## config.mk

```make
export PLATFORM = asap7
export DESIGN_NAME = sb_stream_arbiter
export DESIGN_NICKNAME = d
export VERILOG_FILES = /design/src/rtl/sb_stream_arbiter.sv
export SDC_FILE = /design/constraint.sdc
export NUM_CORES = 1
export LEC_CHECK = 0
export BUFFER_PORTS_ARGS = -buffer_cell BUFx2_ASAP7_75t_R
export CAP_MARGIN = 20
export CORE_AREA = 1 1 29.9 30.1
export CORNER = BC
export DETAILED_ROUTE_END_ITERATION = 6
export DIE_AREA = 0 0 30.9 31.1
export PLACE_DENSITY = 0.67
export SLEW_MARGIN = 20
export SYNTH_ARGS = -nofsm -noshare
export SYNTH_HDL_FRONTEND = slang
export SYNTH_SLANG_ARGS = --single-unit
```

## constraint.sdc

```tcl
# times in ps, capacitances in fF
create_clock -name clk -period 260 [get_ports clk]
set_input_delay 26 -clock clk [delete_from_list [all_inputs] [get_ports clk]]
set_output_delay 26 -clock clk [all_outputs]
set_load 0.5 [all_outputs]
```

## src/rtl/sb_stream_arbiter.sv

```systemverilog
// Two-input packet-aware stream arbiter with a registered output stage.
// Whole packets are granted round-robin; beats of different packets never interleave.
module sb_stream_arbiter #(
    parameter int DW = 256,
    parameter int CW = 16
) (
    input  logic          clk,
    input  logic          nreset,
    input  logic [DW-1:0] in0_data,
    input  logic [31:0]   in0_dest,
    input  logic          in0_last,
    input  logic          in0_valid,
    output logic          in0_ready,
    input  logic [DW-1:0] in1_data,
    input  logic [31:0]   in1_dest,
    input  logic          in1_last,
    input  logic          in1_valid,
    output logic          in1_ready,
    output logic [DW-1:0] out_data,
    output logic [31:0]   out_dest,
    output logic          out_last,
    output logic          out_valid,
    input  logic          out_ready,
    output logic [CW-1:0] pkt_cnt0,
    output logic [CW-1:0] pkt_cnt1,
    output logic          busy
);

    typedef enum logic [1:0] {IDLE, LOCK0, LOCK1} state_t;

    state_t state, state_next;
    logic   prio, prio_next;
    logic   sel, has_sel, sel_valid, sel_last;
    logic   can_load, accept;

    assign can_load = !out_valid || out_ready;
    assign busy     = (state != IDLE) || out_valid;

    always_ff @(posedge clk) begin
        if (!nreset) begin
            state <= IDLE;
            prio  <= 1'b0;
        end else begin
            state <= state_next;
            prio  <= prio_next;
        end
    end

    always_comb begin
        sel        = 1'b0;
        has_sel    = 1'b0;
        state_next = state;
        prio_next  = prio;
        case (state)
            LOCK0: begin
                sel     = 1'b0;
                has_sel = 1'b1;
            end
            LOCK1: begin
                sel     = 1'b1;
                has_sel = 1'b1;
            end
            default: begin
                has_sel = in0_valid || in1_valid;
                sel     = (in0_valid && in1_valid) ? prio : in1_valid;
            end
        endcase
        sel_valid = sel ? in1_valid : in0_valid;
        sel_last  = sel ? in1_last  : in0_last;
        in0_ready = can_load && has_sel && !sel && nreset;
        in1_ready = can_load && has_sel &&  sel && nreset;
        accept    = sel_valid && (in0_ready || in1_ready);
        // A last beat releases the lock and hands priority to the other input.
        if (accept) begin
            if (sel_last) begin
                state_next = IDLE;
                prio_next  = ~sel;
            end else begin
                state_next = sel ? LOCK1 : LOCK0;
            end
        end
    end

    always_ff @(posedge clk) begin
        if (!nreset) begin
            out_valid <= 1'b0;
            out_data  <= '0;
            out_dest  <= '0;
            out_last  <= 1'b0;
        end else if (accept) begin
            out_valid <= 1'b1;
            out_data  <= sel ? in1_data : in0_data;
            out_dest  <= sel ? in1_dest : in0_dest;
            out_last  <= sel_last;
        end else if (out_ready) begin
            out_valid <= 1'b0;
        end
    end

    always_ff @(posedge clk) begin
        if (!nreset) begin
            pkt_cnt0 <= '0;
            pkt_cnt1 <= '0;
        end else if (accept && sel_last) begin
            if (sel) pkt_cnt1 <= pkt_cnt1 + 1'b1;
            else     pkt_cnt0 <= pkt_cnt0 + 1'b1;
        end
    end

endmodule

```

# Yosys cells after proc, flatten, opt, wreduce, memory -nomap -nowiden
# Index checks and enable logic that the tools add are counted.
[word_totals]
regBits = 325
output_inout_bits = 325
word_cells = 44
[classes]
n_addsub = 2
n_eq_ne = 2
mux = 11
bitwise_logic = 1
n_reduce_logical = 20
[ops]
columns = ["operator", "count"]
rows = [
  ["2-to-1 mux 256 bit", 1],
  ["adder 16 x 1 -> 16 bit, second input constant", 2],
  ["2-to-1 mux 32 bit", 1],
  ["logical AND 1 bit", 8],
  ["2-to-1 mux 1 bit", 6],
  ["AND reduction 2 bit", 3],
  ["logical OR 1 bit", 4],
  ["2-to-1 mux 2 bit", 2],
  ["nonzero test 2 bit", 2],
  ["equality test 2 x 1 -> 1 bit, second input constant", 1],
  ["equality test 2 bit, second input constant", 1],
  ["zero test 1 bit", 2],
  ["case mux 1 bit (2 select lines)", 1],
  ["OR reduction 2 bit", 1],
  ["inverter 1 bit", 1],
]

# Longest topological paths before layout
# Gate-level depths: netlist (run 1).
[logic_depth]
depth_word = 10
mapped_depth = 9
ltp_nobuf = 5

# Worst setup path after synthesis (run 1)
# No wires, ideal clock.
[synth_path]
path_kind = "reg2reg"
startpoint = "register pkt_cnt0[1]"
endpoint = "register pkt_cnt0[15]"
setup_time_ps = 15.0
arrival_ps = 191.6
slack_ps = 53.4
path_stages_with_launch = 7
synth_period_minus_slack_ps = 206.6
path_cell_list = "DFFHQNx1 > OR4x1 > BUFx6f > OR4x1 > AOI211x1 > AND5x1 > AO21x2"
[synth_via]
elab_chain_cells = 1
[synth_rtl]
columns = ["element", "line", "source"]
rows = [
  ["start: declaration", "24", "output logic [CW-1:0] pkt_cnt0,"],
  ["start signal: assignment", "106", "else pkt_cnt0 <= pkt_cnt0 + 1'b1;"],
  ["adder 16 x 1 -> 16 bit", "106", ""],
]
# No other way between the ends.
# A chain may end at the register's enable or synchronous reset.

# Worst setup path in the final report (run 1)
[layout_path]
startpoint = "register state[0]"
endpoint = "register out_dest[26]"
[layout_via]
elab_chain_cells = 8
[layout_rtl]
columns = ["element", "line", "source"]
rows = [
  ["start: declaration", "31", "state_t state, state_next;"],
  ["start signal: assignment", "44", "state <= state_next;"],
  ["equality test 2 bit / equality test 2 x 1 -> 1 bit (equally long branches)", "54", "case (state)"],
  ["OR reduction 2 bit (no source line)", "--", ""],
  ["2-to-1 mux 1 bit", "54", ""],
  ["logical AND 1 bit", "70, 71", ""],
  ["logical AND 1 bit, on equally long branches (2 in series)", "70, 71", ""],
  ["logical OR 1 bit", "72", "accept = sel_valid && (in0_ready || in1_ready);"],
  ["logical AND 1 bit", "72", ""],
  ["end signal: assignment", "93", "out_dest <= sel ? in1_dest : in0_dest;"],
  ["end: declaration", "20", "output logic [31:0] out_dest,"],
]
# Parallel ways exist; a longest one is shown, timed or not.

==> results.md, run 1 <==
- Status: finished clean
- Cell taking the most area after synthesis: DFFHQNx1
- Finished Core Util: 49.0%
- Starting Density: 30.3%
- Flops & latches, synth: 325
- HP Start: in1_data[242]
- Avg Cell Area, Syn: 0.115 sq um
- Reg2reg path depth: 9
- Die Ht: 31.1 um
- CTS Buffer Depth: 3
- Crit. End Element: flop
- Crit path DAT: 324 ps
- Setup tns final: 0 ps
- Clk_skew: 9.22 ps
- TritonCTS Buffers: 19
- Pwr Density: 14,300 nW/um^2
- Hold Path End: out_data[242]
- Vias in the first global route: 25,000
- YS warnings: 1
- Clk root buf: BUFx8
- Largest net degree at the start of global routing: 78
- Depth of the CTS H-tree: 1
- R2R Path Start: state[0]
- Crit path from: state[0]
- Placed Cells: 3,252
- GPL Wtd Cong: 0.615
- Top post-synthesis cells by count: OA21x2, INVx1, DFFHQNx1
- Max FO, Critical Path: 54
- Die ar.: 961 sq um
- # nets final: 4,657
- Top-area cell type share of the netlist area: 37.5%
- Flop2flop setup slack: 2 ps
- First-pass GRT wire length: 14,000 um
- Element type at the critical path start: flop
- Min-delay worst type: in2reg
- Distinct cells, synth: 32
- IO Pins: 908
- Maxcap violations: 0
- Grt ovf: 0
- Syn Inst Count: 2,192
- Min Tclk post-route: 258 ps
- Vias per cell: 6.82
- Area delta synth->final: 61.6%
- Fin. Hold Viols: 0
- Port bufs: 907
- DR pass1 iterations: 7
- Drt wl/cell: 2.30 um
- Clock Latency Late Sink: 72 ps
- Worst VDD drop: 6.84 mV
- Synth top area cells: DFFHQNx1, OA21x2, AO21x1
- Fill cell count: 3,794
- Synth Net Count: 2,775
- Synth async-reset ratio: 0%
- Die Width: 30.9 um
- Count leader, synth: OA21x2
- Seq/Total Area, Yosys: 37.5%
- Initial drt markers: 632
- Hold Path Depth: 5
- Crit Reg-Reg Endpoint: out_dest[26]
- Setup violators final: 0
- CTS tree: done
- Pleak: 259 nW
- Period utilisation layout: 99.1%
- DRC viols: 0
- CORE AREA: 833 sq um
- Clock transition at the registers of the reported paths: 17 ps
- Setup CP Type: reg2reg
- Non-filler cells, final: 4,354
- Tot GR Track Use: 11.4%
- RSZ-0062 raised after global routing: true
- FP Rows: 107
- Post-synthesis cell area: 253 sq um
- Final wirelength: 10,000 um
- Final Max Tran Viols: 0
- Fraction of layout instances using a drive strength above 1: 67.1%
- CP Data Required Time: 326 ps
- Vias: 29,700
- Sink Count: 325
- Worst-margin pin slew: 106 ps
- Diode count: 0
- Post-route ant nets: 0
- HPWL Detailed: 6820 um
- Slew Limit Headroom: 67.0%
- Synth Flop Type: DFFHQNx1
- Max frequency: 3880 MHz
cells in the final DEF, fill, tap and decap left out, drive strengths merged, types with 14 or more instances in the layout:
cell and instances:
AND5 17, OR3 14, AND3 299, OA21 584, DFFHQN 325, AND2 22, AO21 312, OR4 18
BUF 2098, INV 340, NOR2 15
worst max path at each step:
stage,slack (ps),to,cells after the start
6_report,2,out_dest[26],9
5_1_grt,-4,out_dest[26],9
4_1_cts,0.7,in1_ready,6
3_5_place_dp,29,out_data[56],6
3_3_place_gp,30,out_data[166],6
2_1_floorplan,53,pkt_cnt0[15],6
where the power goes:
| group | internal, mW | switching (mW) |
|---|---|---|
| clock | 0.766 | 0.722 |
| sequential | 2.12 | 0.0494 |
| combinational | 1.30 | 0.871 |
registers in the layout, indices dropped and copies added, names as in the netlist:
name,count
out_data,256
out_dest,32
out_last,1
out_valid,1
pkt_cnt0,16
pkt_cnt1,16
prio,1
state,2
stage by stage:
step / power [mW] / instance area [sq um] / hold slack, ps / worst slack, ps
final: 5.83 / 408 / 1.18 / 2.22
after detailed placement: 3.85 / 322 / 44.3 / 28.7
after global routing: 5.97 / 408 / -2.06 / -3.65
after global placement: 3.85 / 322 / 44.2 / 30.1
after CTS: 5.62 / 379 / -22.5 / 0.676
after floorplan: 3.30 / 253 / 33.0 / 53.4
worst max-delay path, cell delays in order (launching register included):
cell      delay, ps
DFFHQNx1         41
BUFx3            20
AO22x2           26
BUFx10           24
BUFx12f          29
AND3x1           19
AO21x1           16
BUFx2            14
OA21x2           16
BUFx2            13
timing repair:
| item | CTS | global route |
|---|---|---|
| setup buffers | 6 | 1 |
| hold endpoints to repair | 294 | 126 |
| gates cloned | 1 | 0 |
| pin swaps | 2 | 0 |
| setup endpoints to repair | 2 | 55 |
| hold buffers | 662 | 402 |
| gates resized for setup | 7 | 8 |
cell families (layout without fill, tap and decap cells):
kind of cell / count (synthesis) / after routing / share of synthesized area (%)
compound gates: 920 / 920 / 36.1
buf+inv: 545 / 2439 / 12.1
flops: 325 / 325 / 37.5
simple gates: 402 / 402 / 14.4
area by class of cell:
cell class | instances | area (sq um) | area share [%]
multi-input cells | 1322 | 128 | 31.3
well taps | 268 | 7.81 | 1.91
inverters | 336 | 14.7 | 3.61
repair buffers | 2070 | 156 | 38.1
clock inverters | 5 | 0.685 | 0.168
flip-flops and latches | 325 | 94.8 | 23.2
clock buffers | 28 | 7.06 | 1.73
layer usage:
metal	share of wire (%)	global-route usage (%)	vias to the layer above	routed length, um
M7	0	0	-	0
M2	31	24.0	15000	3140
M1	-	-	11200	-
M6	0.11	0	0	11
M3	45	22.0	2834	4520
M5	7.2	4.41	8	720
M4	16	5.44	673	1610
Power figures use the tool's default switching activity.
==> inputs of run 2 (changes only) <==
- CORE_AREA: 1 1 29.9 30.1 -> 1 1 29.8 30
- DIE_AREA: 0 0 30.9 31.1 -> 0 0 30.8 31
- PLACE_DENSITY: 0.67 -> unset
- clock period: 260 -> 225 ps (I/O delays scaled with it)
==> results.md, run 2 (synthesis results as in run 1) <==
- Status: finished, violations left
- Failing checks: negative setup slack
- Flop2flop setup slack: -12 ps
- Die Width: 30.8 um
- Grt ovf: 0
- Min Tclk post-route: 238 ps
- Vias per cell: 6.90
- Diode count: 0
- Placed Cells: 3,271
- Setup CP Type: reg2out
- DR pass1 iterations: 4
- Max FO, Critical Path: 4
- Die Ht: 31 um
- IO Pins: 908
- Crit-path cells: BUFx3 > INVx3 > AO22x2 > NAND2x2 > BUFx6f > NOR2x1 > BUFx3
- Fraction of layout instances using a drive strength above 1: 68.9%
- Initial drt markers: 508
- Buf/Inv on CP: 4
- Final Max Tran Viols: 0
- Setup violators final: 186
- Top Registers: out_data: 256 flops, out_dest: 32 flops
- GPL Wtd Cong: 0.622
- Maxcap violations: 0
- Slew Limit Headroom: 43.0%
- HPWL Detailed: 7120 um
- Final wirelength: 11,300 um
- Post-route ant nets: 0
- Depth of the CTS H-tree: 1
- Clk_skew: 9.39 ps
- Non-filler cells, final: 4,576
- Sink Count: 325
- Largest net degree at the start of global routing: 62
- CP Data Required Time: 203 ps
- CTS tree: done
- Clock Latency Late Sink: 74 ps
- Clk root buf: BUFx8
- Crit path max-delay cell type: DFFHQNx1
- Port bufs: 907
- Final WS setup: -12.7 ps
- Placement Setup Slack: 6.19 ps
- Fin. Hold Viols: 0
- Clock transition at the registers of the reported paths: 14 ps
- Placed cell area: 324 sq um
- Crit. End Element: output pin
- TritonCTS Buffers: 20
- Area delta synth->final: 71.8%
- Worst VDD drop: 7.91 mV
- Highest-count cells in the layout ignoring fill and taps: BUFx2, OA21x2, INVx1
- DRC viols: 0
- Period utilisation layout: 106%
- RSZ-0062 raised after global routing: true
- Top reg by flops: out_data
- Starting Density: 30.4%
- Crit-path most repeated cell: BUFx3
- CTS Buffer Depth: 3
- First-pass GRT wire length: 14,100 um
- # nets final: 4,877
- Crit-path max cell delay: 43 ps
- Worst-margin pin slew: 182 ps
- CORE AREA: 830 sq um
- Die ar.: 955 sq um
- Pleak: 282 nW
- Min-delay worst type: in2reg
- Max FFs per register: 256
- Max frequency: 4210 MHz
- Drt wl/cell: 2.47 um
- Vias in the first global route: 25,300
- Element type at the critical path start: flop
- Setup tns final: -1097 ps
- FP Rows: 107
- Tot GR Track Use: 11.6%
- Crit path DAT: 215 ps
- Hold Slack: 2.44 ps
- Pwr Density: 15,900 nW/um^2
- Commonest non-fill, non-tap cell in the layout: BUFx2
- Vias: 31,600
- Largest delay share family, worst path: buffers and inverters
- Final cell area excluding filler cells: 434 sq um
-- run 2: metrics by stage --
| stage | power, mW | utilization (%) |
|---|---|---|
| 5_1_grt | 7.07 | 52.3 |
| 6_report | 6.91 | 52.3 |
| 4_1_cts | 6.54 | 46.2 |
| 3_3_place_gp | 4.49 | 39.1 |
| 2_1_floorplan | 3.82 | - |
| 3_5_place_dp | 4.49 | 39.1 |
-- run 2: routing by layer --
metal  routed length, um  GRT usage, %
M7                     3             0
M6                     9             0
M5                   851          4.71
M4                  1650          4.75
M3                  5220          22.3
M2                  3550          25.3
-- run 2: path summary, 6_finish.rpt --
kind | startpoint | end | cells past startpoint
max | state[1] | in1_ready | 7
min | in1_data[13] | out_data[13] | 5
max reg2reg | state[1] | out_data[57] | 9
min reg2reg | pkt_cnt0[9] | pkt_cnt0[9] | 1
-- run 2: power by group --
| part | internal (mW) | switching (mW) | leakage [nW] |
|---|---|---|---|
| clock network | 0.966 | 0.842 | 8.00 |
| registers | 2.45 | 0.0562 | 52.6 |
| logic | 1.54 | 1.06 | 222 |
| total | 4.96 | 1.95 | 282 |
-- run 2: cell type report --
cell class | instances | area [sq um]
well taps | 268 | 7.81
clock inverters | 7 | 0.860
repair buffers | 2287 | 180
clock buffers | 29 | 7.61
inverters | 336 | 14.7
fillers | 3662 | 396
multi-input cells | 1324 | 128
flip-flops and latches | 325 | 94.8
-- run 2: what timing repair did --
action / 4_1_cts / 5_1_grt
setup buffers: 11 / 20
setup endpoints to repair: 3 / 311
gates resized for setup: 17 / 134
hold buffers: 665 / 544
cloned: 1 / 29
endpoints found under the hold margin: 298 / 279
pin swaps: 3 / 13
-- run 2: tightest hold or removal path: cells and delay by family --
family                 cells  cell delay (ps)
AO/OA/AOI/OAI              2               32
buffers and inverters      2               22
AND/OR/NAND/NOR            1               10
==> inputs of run 3 (changes only) <==
- ABC_AREA: unset -> 1
- SETUP_SLACK_MARGIN: unset -> 50.0
==> results.md, run 3 <==
- WL M3: 5450 um
- Period utilisation layout: 112%
- Final WS setup: -26.8 ps
- Multi-input gate area: 161 sq um
- GPL Wtd Cong: 0.680
- Placed cell area: 357 sq um
- Vias: 31,100
- DRC viols: 0
- CTS Buffer Depth: 3
- Die Width: 30.8 um
- Top Registers: out_data: 256 flops, out_dest: 32 flops
- Clk_skew: 8.39 ps
- Starting Density: 33.9%
- Diode count: 0
- Initial drt markers: 405
- Slew Limit Headroom: 63.8%
- Clock Latency Late Sink: 69 ps
- Commonest non-fill, non-tap cell in the layout: BUFx2
- FP Rows: 107
- Failing checks: negative setup slack
- Top post-synthesis cells by count: INVx1, NOR2x1, AOI21x1
- Min Tclk post-route: 252 ps
- Fraction of layout instances using a drive strength above 1: 63.6%
- RSZ-0062 raised after global routing: true
- Die Ht: 31 um
- Top reg by flops: out_data
- Post-route ant nets: 0
- Min-delay worst type: in2reg
- Vias per cell: 6.45
- CTS tree: done
- IO Pins: 908
- Port bufs: 907
- Grt ovf: 0
- Maxcap violations: 0
- Pleak: 287 nW
- Tot GR Track Use: 11.5%
- Fin. Hold Viols: 0
- Synth Net Count: 2,777
- Routed length on M4: 1390 um
- HPWL Detailed: 7200 um
- Highest-count cells in the layout ignoring fill and taps: BUFx2, INVx1, AOI21x1
- Syn Inst Count: 2,194
- Crit. End Element: flop
- Drt wl/cell: 2.33 um
- Area delta synth->final: 70.7%
- Final wirelength: 11,200 um
- Synth async-reset ratio: 0%
- Register Area: 94.8 sq um
- Worst VDD drop: 7.16 mV
- First-pass GRT wire length: 14,000 um
- Final Max Tran Viols: 0
- Seq/Total Area, Yosys: 33.7%
- # nets final: 5,119
- Depth of the CTS H-tree: 1
- Cell taking the most area after synthesis: DFFHQNx1
- YS warnings: 1
- Synth top area cells: DFFHQNx1, AOI211x1, AOI21x1
- Flops & latches, synth: 325
- CORE AREA: 830 sq um
- Count leader, synth: INVx1
- Vias in the first global route: 25,600
- Sink Count: 325
- Finished Core Util: 57.8%
- CP Data Required Time: 286 ps
- Top-area cell type share of the netlist area: 33.7%
- Max frequency: 3970 MHz
- Distinct cells, synth: 25
- Die ar.: 955 sq um
- Clk root buf: BUFx8
- Max FO, Critical Path: 61
- Worst-margin pin slew: 116 ps
- Fill cell count: 3,424
- Pwr Density: 15,600 nW/um^2
- DR pass1 iterations: 4
- Setup CP Type: reg2reg
- Setup violators final: 287
- Status: finished, violations left
- M2 Wirelength: 3450 um
- Clock transition at the registers of the reported paths: 17 ps
- Post-synthesis cell area: 281 sq um
- TritonCTS Buffers: 19
- Max FFs per register: 256
- Final cell area excluding filler cells: 480 sq um
- Crit path DAT: 313 ps
- Largest net degree at the start of global routing: 62
- Avg Cell Area, Syn: 0.128 sq um
- Element type at the critical path start: flop
- Synth Flop Type: DFFHQNx1
[run 3: cell count changes in the layout (fill, tap and decap cells not counted), sizes merged, moves of 273 or more]
cell,previous run,this run
AND2,24,297
AND3,299,1
AO21,312,9
AOI21,5,326
AOI211,3,288
NOR2,15,331
OA21,584,2
[run 3: critical path: stages, from the launching register on]
cell and delay (ps):
DFFHQNx1 42, INVx2 10, NOR2x1 13, INVx1 11, OAI21x1 13, BUFx3 19
BUFx6f 16, BUFx24 22, AND2x2 36, AOI21x1 11, AOI211x1 14
[run 3: kinds of logic after synthesis]
logic type / Yosys count / synth area share (%)
flops: 325 / 33.7
simple gates: 703 / 22.2
compound gates: 641 / 32.5
xor+xnor: 17 / 0.970
buf+inv: 508 / 10.7
[run 3: per-stage QoR]
step / setup slack [ps] / std cells / hold WS [ps] / TNS (ps) / power [mW]
after CTS: -16.2 / 4051 / -24.8 / -783 / 7.11
final: -26.8 / 4815 / 1.40 / -2574 / 7.50
after global routing: -29.8 / 4815 / -0.909 / -4776 / 7.69
after floorplan: 13.0 / 2194 / 30.1 / 0 / 4.37
after global placement: -21.7 / 3325 / 39.0 / -1612 / 5.06
after detailed placement: -21.6 / 3325 / 39.7 / -2152 / 5.08
[run 3: where the power goes]
part	internal, mW	total [mW]	switching, mW
clock	0.863	1.68	0.818
sequential	2.52	2.58	0.0636
combinational	1.63	3.23	1.60
[run 3: what timing repair did]
item,in CTS,in global routing
endpoints found under the setup margin,341,349
hold endpoints to repair,301,289
gates cloned,4,6
resized for setup,86,49
pin swaps,12,20
setup buffers,14,6
hold buffers,676,752
[run 3: path summary, 6_finish.rpt]
kind / slack [ps] / end / start / cells after the start
max reg2reg: -27 / out_data[122] / state[0] / 10
min: 1 / out_dest[17] / in0_dest[17] / 5
min reg2reg: 39 / pkt_cnt1[5] / pkt_cnt1[5] / 1
max: -27 / out_data[122] / state[0] / 10
[run 3: layout make-up]
type                    instances  area share, %
well taps                     268           1.63
clock inverters                 8          0.140
multi-input cells            1361           33.5
flip-flops and latches        325           19.7
clock buffers                  24           1.40
inverters                     337           3.09
repair buffers               2492           40.5
[run 3: routing by layer]
metal  vias to the layer above  part of all wire, %  GRT usage [%]
M7                           -                0.036              0
M6                           4                0.045              0
M5                          12                  8.2           4.65
M4                         819                   12           4.46
M3                        2619                   49           23.1
M2                       15900                   31           24.1
M1                       11700                    -              -
